$ cat src/rtl/branch_ckpt_ctrl_pkg.sv
// Shared types and defaults for branch checkpoint management and misprediction recovery.
package branch_ckpt_ctrl_pkg;

    localparam int DEF_ROB_W    = 6;
    localparam int DEF_NUM_CKPT = 4;
    localparam int CKPT_ID_W    = $clog2(DEF_NUM_CKPT);

    typedef enum logic [1:0] {
        IDLE  = 2'd0,
        REC   = 2'd1,
        STALL = 2'd2
    } ckpt_state_e;

    typedef struct packed {
        logic                 valid;
        logic                 resolved;
        logic [DEF_ROB_W-1:0] rob_tag;
    } ckpt_slot_t;

endpackage

$ cat src/rtl/ckpt_tag_cam.sv
// Combinational tag match over the checkpoint slots: only valid, unresolved slots can hit.
module ckpt_tag_cam #(
    parameter int NUM_CKPT = 4,
    parameter int ROB_W    = 6
) (
    input  logic [NUM_CKPT-1:0]            slot_valid,
    input  logic [NUM_CKPT-1:0]            slot_resolved,
    input  logic [NUM_CKPT-1:0][ROB_W-1:0] slot_tag,
    input  logic                           lookup_valid,
    input  logic [ROB_W-1:0]               lookup_tag,
    output logic                           hit,
    output logic [NUM_CKPT-1:0]            hit_oh,
    output logic [$clog2(NUM_CKPT)-1:0]    hit_idx
);
    localparam int IW = $clog2(NUM_CKPT);

    for (genvar i = 0; i < NUM_CKPT; i++) begin : g_match
        assign hit_oh[i] = lookup_valid & slot_valid[i] & ~slot_resolved[i]
                         & (slot_tag[i] == lookup_tag);
    end

    assign hit = |hit_oh;

    // Tags in flight are unique, so at most one bit of hit_oh is set.
    always_comb begin
        hit_idx = '0;
        for (int i = 0; i < NUM_CKPT; i++)
            if (hit_oh[i]) hit_idx = IW'(i);
    end

endmodule

$ cat src/rtl/branch_ckpt_ctrl.sv
// Branch checkpoint allocator and misprediction recovery sequencer (age-ordered circular slot queue).
module branch_ckpt_ctrl
    import branch_ckpt_ctrl_pkg::*;
#(
    parameter int NUM_CKPT     = DEF_NUM_CKPT,
    parameter int STALL_CYCLES = 2,
    parameter int ROB_W        = DEF_ROB_W
) (
    input  logic                        clk,
    input  logic                        rst_n,
    input  logic                        flush_i,
    input  logic                        ren_valid_i,
    input  logic                        ren_is_branch_i,
    input  logic [ROB_W-1:0]            ren_rob_tag_i,
    output logic                        ren_stall_o,
    output logic                        ckpt_take_o,
    output logic [ROB_W-1:0]            ckpt_tag_o,
    output logic [$clog2(NUM_CKPT)-1:0] ckpt_id_o,
    input  logic                        br_valid_i,
    input  logic [ROB_W-1:0]            br_rob_tag_i,
    input  logic                        br_mispredict_i,
    output logic                        recover_o,
    output logic [ROB_W-1:0]            recover_tag_o,
    output logic [$clog2(NUM_CKPT)-1:0] recover_ckpt_id_o,
    output logic                        redirect_o,
    output logic [$clog2(NUM_CKPT):0]   ckpt_count_o
);
    localparam int IW = $clog2(NUM_CKPT);
    localparam int PW = IW + 1;
    localparam int SW = $clog2(STALL_CYCLES + 1);

    ckpt_slot_t [NUM_CKPT-1:0]            slots;
    logic       [PW-1:0]                  head, tail, count;
    logic       [IW-1:0]                  head_idx, tail_idx, hit_idx, hit_age;
    logic       [NUM_CKPT-1:0]            slot_valid, slot_resolved, hit_oh;
    logic       [NUM_CKPT-1:0][ROB_W-1:0] slot_tag;
    logic                                 hit, mis_hit, acc, pop, full;
    ckpt_state_e                          state, state_nxt;
    logic       [SW-1:0]                  stall_cnt, stall_cnt_nxt;
    logic       [ROB_W-1:0]               rec_tag;
    logic       [IW-1:0]                  rec_id;

    for (genvar i = 0; i < NUM_CKPT; i++) begin : g_slot
        assign slot_valid[i]    = slots[i].valid;
        assign slot_resolved[i] = slots[i].resolved;
        assign slot_tag[i]      = slots[i].rob_tag;
    end

    ckpt_tag_cam #(.NUM_CKPT(NUM_CKPT), .ROB_W(ROB_W)) u_cam (
        .slot_valid   (slot_valid),
        .slot_resolved(slot_resolved),
        .slot_tag     (slot_tag),
        .lookup_valid (br_valid_i),
        .lookup_tag   (br_rob_tag_i),
        .hit          (hit),
        .hit_oh       (hit_oh),
        .hit_idx      (hit_idx)
    );

    // Extra wrap bit on the pointers makes tail - head the live count (0..NUM_CKPT).
    assign head_idx = head[IW-1:0];
    assign tail_idx = tail[IW-1:0];
    assign count    = tail - head;
    assign full     = (count == PW'(NUM_CKPT));
    assign hit_age  = hit_idx - head_idx;
    assign mis_hit  = hit & br_mispredict_i;
    assign pop      = slots[head_idx].valid & slots[head_idx].resolved;

    assign ren_stall_o  = (full & ren_is_branch_i) | (state != IDLE) | mis_hit;
    assign acc          = ren_valid_i & ren_is_branch_i & ~ren_stall_o;
    assign ckpt_take_o  = acc;
    assign ckpt_tag_o   = acc ? ren_rob_tag_i : '0;
    assign ckpt_id_o    = acc ? tail_idx : '0;
    assign ckpt_count_o = count;

    assign recover_o         = (state == REC) & ~flush_i;
    assign redirect_o        = recover_o;
    assign recover_tag_o     = recover_o ? rec_tag : '0;
    assign recover_ckpt_id_o = recover_o ? rec_id : '0;

    always_ff @(posedge clk) begin
        if (!rst_n || flush_i) begin
            slots <= '0;
            head  <= '0;
            tail  <= '0;
        end else begin
            for (int i = 0; i < NUM_CKPT; i++)
                if (hit_oh[i]) slots[i].resolved <= 1'b1;
            if (mis_hit) begin
                // Everything younger than the mispredicted branch is squashed.
                for (int i = 0; i < NUM_CKPT; i++)
                    if (IW'(IW'(i) - head_idx) > hit_age) slots[i].valid <= 1'b0;
                tail <= head + PW'(hit_age) + PW'(1);
            end else if (acc) begin
                slots[tail_idx] <= '{valid: 1'b1, resolved: 1'b0, rob_tag: ren_rob_tag_i};
                tail            <= tail + PW'(1);
            end
            if (pop) begin
                slots[head_idx].valid <= 1'b0;
                head                  <= head + PW'(1);
            end
        end
    end

    always_ff @(posedge clk) begin
        if (!rst_n) begin
            state     <= IDLE;
            stall_cnt <= '0;
            rec_tag   <= '0;
            rec_id    <= '0;
        end else begin
            state     <= state_nxt;
            stall_cnt <= stall_cnt_nxt;
            if (mis_hit) begin
                rec_tag <= br_rob_tag_i;
                rec_id  <= hit_idx;
            end
        end
    end

    always_comb begin
        state_nxt     = state;
        stall_cnt_nxt = stall_cnt;
        unique case (state)
            REC: begin
                state_nxt     = STALL;
                stall_cnt_nxt = SW'(STALL_CYCLES - 1);
            end
            STALL: begin
                if (stall_cnt == '0) state_nxt = IDLE;
                else                 stall_cnt_nxt = stall_cnt - SW'(1);
            end
            default: ;
        endcase
        // An older mispredict restarts recovery; flush overrides everything.
        if (mis_hit) state_nxt = REC;
        if (flush_i) state_nxt = IDLE;
    end

endmodule

$ cat config.mk
export PLATFORM = ihp-sg13g2
export DESIGN_NAME = branch_ckpt_ctrl
export DESIGN_NICKNAME = d
export VERILOG_FILES = /design/src/rtl/branch_ckpt_ctrl_pkg.sv /design/src/rtl/ckpt_tag_cam.sv /design/src/rtl/branch_ckpt_ctrl.sv
export SDC_FILE = /design/constraint.sdc
export NUM_CORES = 1
export LEC_CHECK = 0
export BUFFER_PORTS_ARGS = -buffer_cell sg13g2_buf_2
export CORE_AREA = 18 18 155 158
export DETAILED_ROUTE_END_ITERATION = 12
export DIE_AREA = 0 0 173 176
export GPL_TIMING_DRIVEN = 0
export PLACE_DENSITY = 0.46
export SYNTH_ARGS = -nofsm -noshare
export SYNTH_HDL_FRONTEND = slang
export SYNTH_SLANG_ARGS = --single-unit
$ cat constraint.sdc
create_clock -name clk -period 2.8 [get_ports clk]
set_input_delay 0 -clock clk [delete_from_list [all_inputs] [get_ports clk]]
set_output_delay 0 -clock clk [all_outputs]
set_load 0.02 [all_outputs]
==> summary.txt, run 1 <==
Floorplanning
  – Core ar.: about 19,000 um^2
  – Die Wd: between 150 and 200 um
  – Ports: 42
  – Die Footprint: 30,400 um^2
  – Tap cells: 0
  – # rows: 36
  – Die Ht: between 150 and 200 um
  – Starting Density: 0.296

Layout
  – Antenna Cells: 0
  – Nets: approximately 470
  – Share of cells above drive strength 1: 0.145
  – Final std cells w/o fill: roughly 450
  – # fillers: around 1,300
  – Area growth, synth to finish: 19.2%

Place
  – Pre-CTS setup slack: around 0.9 ns
  – Post-DP HPWL: between 9 and 10 mm
  – Total placed cells including tap cells: around 440
  – Port bufs: slightly above 40
  – Gp weighted congestion: about 0.5

Power and ir drop
  – Sw Pwr: approximately 0.00023 W
  – P_int: ~0.0011 W
  – Power share of the sequential group: 0.713
  – Clk pwr share: 0.224
  – Share of total power in combinational logic: 0.063
  – Pwr dens: a little over 200 nW/um^2
  – Lkg Pwr: around 760 nW
  – VDD IR max: ~3.9 mV
  – Switching part of the total: 0.172

Critical path
  – Critical Path End Type: output port
  – CP Launch Point: slot_valid[1]
  – CP Max Fanout: 8
  – CP Data Arrival Time: approximately 2.1 ns
  – CP Class: flip-flop to output port
  – WP data required: between 2 and 3 ns
  – Startpoint Class: flip-flop
  – Worst R2R Start: slot_valid[1]

Detailed routing
  – Via/cell ratio: about 5.7
  – Post-DRT Antenna Nets: 0
  – Routed WL: around 12 mm
  – DR WL/cell: between 20 and 30 um
  – DR vias: about 2,600
  – Drt pass-1 iters: 4
  – Iter 0 DRT Violations: roughly 130
  – Remaining DRCs: 0

Global routing
  – Total track usage: 0.0578
  – Gr ovfl total: 0
  – Pin count of the biggest net entering global routing: 9
  – First-pass GRT wire length: between 15 and 20 mm
  – Vias in the first global route: around 2,800
  – Antenna violations before repair: 0

Clock network
  – CTS tree: done
  – CTS clk-pin slew, worst paths: about 0.060 ns
  – Postcts setup bufs: 0
  – Clk root buf: buf_4
  – CTS Buffer Depth: 2
  – TritonCTS sink count: 50
  – CTS Buf Count: 9
  – Htree depth: 3
  – Later-pin clock latency in the skew report: 0.24 ns

Timing
  – Crit path setup slack, layout: around 0.66 ns
  – Final Hold Fails: 0
  – RSZ-0062 raised after global routing: false
  – Pins over their fanout limit: 0
  – Worst Max-Slew Pin Slew: around 0.36 ns
  – Skew final: 0.00704 ns
  – Tmin final: between 2 and 2.5 ns
  – F_max: ~470 MHz
  – Period utilization: 0.764
  – Final Max Slew Viols: 0
  – Setup TNS: 0 ns
  – Slew HR: 0.855
  – Setup-failing EPs final: 0

Hold path
  – Worst hold start: br_rob_tag_i[3]
  – Hold WC Path Type: primary input to flip-flop

Logic synthesis
  – Synth area leaders: dfrbpq_1, and2_1, mux2_1
  – Cell taking the most area after synthesis: dfrbpq_1
  – Seq/Total Area, Yosys: 0.446
  – Syn avg cell area: between 15 and 20 um^2
  – Yosys top cell area share: 0.446
  – Yosys warnings: 1
  – Top_reg_cell synth: dfrbpq_1
  – Synth unique cells: 32
  – Count of state elements after synthesis: 50
  – Synthesized cell area: 5490 um^2
  – Cells after Synth: 329

Job
  – Maxcap violations: 0

Outcome
  – Status: completed
==> worst paths after layout <==
path	slack, ns	depth (start not counted)	endpoint
setup / recovery	0.66	10	ckpt_tag_o[2]
setup reg to reg	0.88	8	slot_tag[13]
hold / removal	0.005	3	rec_tag[3]
hold reg to reg	0.29	2	stall_cnt[1]
==> through the flow <==
stage          hold slack, ns  area, um^2  total power [W]   util
2_1_floorplan          0.0883        5850          0.00103      -
3_3_place_gp            0.172        6220          0.00106  0.335
3_5_place_dp            0.171        6350          0.00107  0.342
4_1_cts               0.00355        6550          0.00137  0.353
5_1_grt               0.00478        6550          0.00141  0.353
6_report              0.00543        6550          0.00136  0.353
==> cell usage after synthesis, types with 3 or more instances <==
cell      count
xnor2_1       9
nand3_1      15
a21oi_1      18
buf_2         4
a21o_1        6
o21ai_1      18
dfrbpq_1     50
a221oi_1      9
nor2_1       13
nand3b_1      5
buf_4         3
inv_1        14
nor4_1        7
nor3_1       12
mux2_1       24
nand2_1      12
and2_1       50
buf_1         9
nand2b_1      4
nor4_2        3
xor2_1       24
a22oi_1       3
==> layer usage <==
layer   track usage  vias up  routed length, um
Metal5            0        -                  0
Metal4            0        0                258
Metal3       0.0917       33               5600
Metal2        0.146     1171               6510
Metal1            -     1372                  -
==> state kept, by name, summed over array words and instances, names as in the netlist <==
name           cells
stall_cnt          2
slot_valid         4
rec_id             2
slot_resolved      4
head               3
tail               3
rec_tag            6
state              2
slot_tag          24
==> cell type report <==
| cell class | count | area, um^2 | area share |
|---|---|---|---|
| clock inverters | 6 | 32.7 | 0.00499 |
| flip-flops and latches | 50 | 2450 | 0.374 |
| multi-input cells | 246 | 2770 | 0.423 |
| repair buffers | 61 | 535 | 0.0818 |
| inverters | 14 | 76.2 | 0.0116 |
| plain buffers | 18 | 192 | 0.0294 |
| tie cells | 50 | 363 | 0.0554 |
| clock buffers | 9 | 131 | 0.0200 |
==> kinds of logic (layout without fill, tap and decap cells) <==
kind of cell	after synthesis	count (layout)	synth area share
muxes	24	24	0.0793
AOI/OAI and AO/OA	56	56	0.108
other	1	50	0.00132
and+or+nand+nor	133	133	0.229
DFF	50	50	0.446
xor gates and xnor gates	33	33	0.0872
buffers and inverters	32	108	0.0489
==> worst max-delay path, stage by stage, from the launching register on <==
cell	delay, ns
dfrbpq_1	0.24
nand3b_1	0.23
nor4_2	0.25
a22oi_1	0.22
nand3_1	0.12
buf_8	0.11
buf_1	0.19
a21oi_2	0.11
buf_1	0.19
and2_1	0.13
buf_2	0.10
==> cells in the final DEF (no fill, tap or decap) <==
cell type / netlist / routed
a21o_1: 6 / 6
a21oi_1: 18 / 18
a21oi_2: 2 / 2
a221oi_1: 9 / 9
a22oi_1: 3 / 3
and2_1: 50 / 50
and3_1: 2 / 2
and3_2: 1 / 1
and4_1: 2 / 2
buf_1: 9 / 27
buf_2: 4 / 45
buf_4: 3 / 12
buf_8: 2 / 2
dfrbpq_1: 50 / 50
dlygate4sd3_1: 0 / 2
inv_1: 14 / 20
mux2_1: 24 / 24
nand2_1: 12 / 12
nand2_2: 1 / 1
nand2b_1: 4 / 4
nand3_1: 15 / 15
nand3b_1: 5 / 5
nand4_1: 2 / 2
nor2_1: 13 / 13
nor2b_1: 2 / 2
nor3_1: 12 / 12
nor4_1: 7 / 7
nor4_2: 3 / 3
o21ai_1: 18 / 18
or2_1: 2 / 2
tiehi: 1 / 50
xnor2_1: 9 / 9
xor2_1: 24 / 24
==> repair_timing <==
item                      CTS  global route
hold endpoints to repair    3             0
gates resized for setup     0             0
hold buffers                2             0
==> power by group through the flow <==
| stage | sequential [W] | combinational [W] | clock (W) |
|---|---|---|---|
| detailed placement | 0.000981 | 0.0000850 | 0 |
| finish | 0.000966 | 0.0000860 | 0.000303 |
| CTS | 0.000965 | 0.0000870 | 0.000313 |
| global placement | 0.000981 | 0.0000810 | 0 |
| global route | 0.000964 | 0.0000974 | 0.000344 |
| floorplan | 0.000981 | 0.0000471 | 0 |
No activity file was read; power rests on OpenSTA's default activity.
==> run 2: changes to the inputs <==
PLACE_DENSITY = 0.48   (was 0.46)
clock period = 1.8 ns   (was 2.8 ns; I/O delays follow)
==> summary.txt, run 2 (synthesized netlist as in run 1, its figures left out) <==
Outcome
  – Status: completed

Floorplanning
  – Die Ht: 176 um (unchanged)
  – Die Footprint: 30,400 um^2 (unchanged)
  – Die Wd: 173 um (unchanged)
  – Ports: 42 (unchanged)
  – Core ar.: 18,600 um^2 (unchanged)
  – # rows: 36 (unchanged)
  – Starting Density: 0.296 (unchanged)
  – Tap cells: 0 (unchanged)

Detailed routing
  – Via/cell ratio: 5.61 (-1.0%)
  – DR vias: 2,622 (+1.8%)
  – DR WL/cell: 26.6 um (-2.4%)
  – Drt pass-1 iters: 4 (unchanged)
  – Metal4 WL: 153 um (-41%)
  – Post-DRT Antenna Nets: 0 (unchanged)
  – Routed WL: 12.4 mm (+0.38%)
  – Iter 0 DRT Violations: 138 (+4.5%)
  – Metal2 WL: 6.60 mm (+1.4%)
  – Remaining DRCs: 0 (unchanged)
  – DR WL Metal3: 5.66 mm (+1.0%)

Timing
  – Worst Max-Slew Pin Slew: 0.270 ns (-0.0937 ns)
  – Period utilization: 0.951
  – RSZ-0062 raised after global routing: false
  – Setup-failing EPs final: 0 (unchanged)
  – Final Max Slew Viols: 0 (unchanged)
  – F_max: just under 600 MHz
  – Final Hold Fails: 0 (unchanged)
  – Tmin final: ~1.7 ns
  – Pins over their fanout limit: 0 (unchanged)
  – Slew HR: 0.892 (+0.0374)
  – Skew final: 0.0122 ns (+0.00518 ns)

Clock network
  – CTS tree: done
  – Clk root buf: buf_4
  – CTS Buf Count: 9 (unchanged)
  – CTS Buffer Depth: 2 (unchanged)
  – Htree depth: 3 (unchanged)
  – CTS clk-pin slew, worst paths: 0.06 ns (about the same)
  – Later-pin clock latency in the skew report: 0.24 ns (about the same)
  – TritonCTS sink count: 50 (unchanged)

Place
  – Port bufs: 41 (unchanged)
  – Gp weighted congestion: 0.496 (-0.30%)
  – Placed cell areas: 6350 um^2 (unchanged)
  – Post-DP HPWL: 9.53 mm (-1.7%)

Critical path
  – Top Family by Delay on Critical Path: simple AND/OR/NAND/NOR gates
  – Worst R2R Start: slot_resolved[1]
  – Reg2Reg Depth: 10 (+2)
  – FF-to-FF setup slack: 0.09 ns (-0.79 ns)
  – CP max stage delay: 0.23 ns (-0.02 ns)
  – Crit-path cells: nand3b_1 -> nor4_2 -> a22oi_1 -> buf_1 -> buf_1 -> and3_2 -> buf_2 -> buf_2 -> nor4_1 -> nor4_1
  – WP data required: 1.92 ns (-0.88 ns)
  – CP Class: flip-flop to flip-flop
  – CP Max Fanout: 8 (unchanged)
  – WP buf/inv: 4 (unchanged)
  – Worst flop-to-flop path endpoint: tail[2]
  – CP max stage cell: nor4_2
  – Startpoint Class: flip-flop
  – Critical Path End Type: flip-flop
  – CP Data Arrival Time: 1.83 ns (-0.31 ns)

Hold path
  – Worst hold start: br_rob_tag_i[0]
  – Hold WC Path Type: primary input to flip-flop
  – WHS Path Cells: 3 (unchanged)
  – Hold path endpoint: rec_tag[0]

Global routing
  – Antenna violations before repair: 0 (unchanged)
  – GR Layer Usage Metal2: 0.142 (-0.00390)
  – First-pass GRT wire length: 19.3 mm (-1.2%)
  – Metal3 Use GR: 0.0916 (-0.000112)
  – Global routing Metal4 resource utilization: 0 (unchanged)
  – Pin count of the biggest net entering global routing: 9 (unchanged)
  – Vias in the first global route: 2,795 (-0.29%)
  – Total track usage: 0.0569 (-0.000870)
  – Gr ovfl total: 0 (unchanged)
  – Busiest grt layer: Metal2

Power and ir drop
  – Tot Pwr: 0.00211 W (+56%)
  – VDD IR max: 3.82 mV (-1.7%)
  – Pwr dens: 314 nW/um^2 (+52%)
  – Lkg Pwr: 765 nW (about the same)

Job
  – Maxcap violations: 0 (unchanged)

Layout
  – Antenna Cells: 0 (unchanged)
  – # fillers: 1,212 (-3.2%)
  – Nets: 482 (+2.8%)
  – Final instance area: 6710 um^2 (+2.5%)
  – Storage cell area: 2450 um^2 (+0.15%)
  – Share of cells above drive strength 1: 0.161 (+0.0152)
  – Commonest non-fill, non-tap cells in the layout: and2_1, tiehi, dfrbpq_1
  – Multi-input logic area: 2780 um^2 (+0.52%)
  – Max FFs per register: 24 (unchanged)
  – Area growth, synth to finish: 22.2%
run 2: cell count changes in the layout (fill, tap and decap cells not counted), moves of 2 or more:
cell	delta
dfrbpq_1	-2
buf_8	+3
buf_2	+2
dfrbpq_2	+2
buf_1	+8
run 2: worst min-delay path, stage by stage:
cell     delay [ns]
buf_2          0.10
nand3_1        0.05
a21oi_1        0.05
run 2: how the worst max path moves through the flow:
stage,start,endpoint,slack (ns),depth (start not counted)
floorplan,tail[0],slot_tag[12],0.49,7
global placement,slot_valid[1],slot_tag[15],0.14,7
detailed placement,slot_valid[1],rec_tag[0],-0.13,10
CTS,slot_valid[1],ckpt_tag_o[5],0.005,10
global route,slot_resolved[1],rec_id[0],0.009,10
finish,slot_resolved[1],tail[2],0.09,10
run 2: timing repair:
item / 4_1_cts / 5_1_grt
hold buffers: 2 / 0
setup buffers: 4 / 9
hold endpoints to repair: 3 / 0
pin swaps: 4 / 4
setup endpoints to repair: 25 / 22
gates resized for setup: 3 / 8
run 2: cell type report:
class	count	share of cell area
sequential	50	0.366
inverter	14	0.0114
clock buffer	9	0.0195
tie	50	0.0541
buffer	18	0.0287
clock inverter	6	0.00487
multi-input combinational	246	0.414
timing repair buffer	74	0.102
run 2: through the flow:
step                       util  hold slack, ns  std cells  setup TNS, ns  worst slack (ns)
after global routing      0.362          0.0116        467              0           0.00947
final                     0.362          0.0144        467              0            0.0885
after global placement    0.335           0.172        419              0             0.142
after detailed placement  0.342           0.180        437          -1.99            -0.130
after CTS                 0.355         0.00332        458              0           0.00531
after floorplan               -          0.0883        378              0             0.487
run 2: layer usage:
metal / up-vias / share of wire
Metal5: - / 0
Metal4: 0 / 0.012
Metal3: 16 / 0.46
Metal2: 1201 / 0.53
Metal1: 1405 / -
run 2: power by group:
group          switching [W]  internal (W)
combinational      0.0000848     0.0000519
clock               0.000273      0.000195
sequential        0.00000183       0.00150
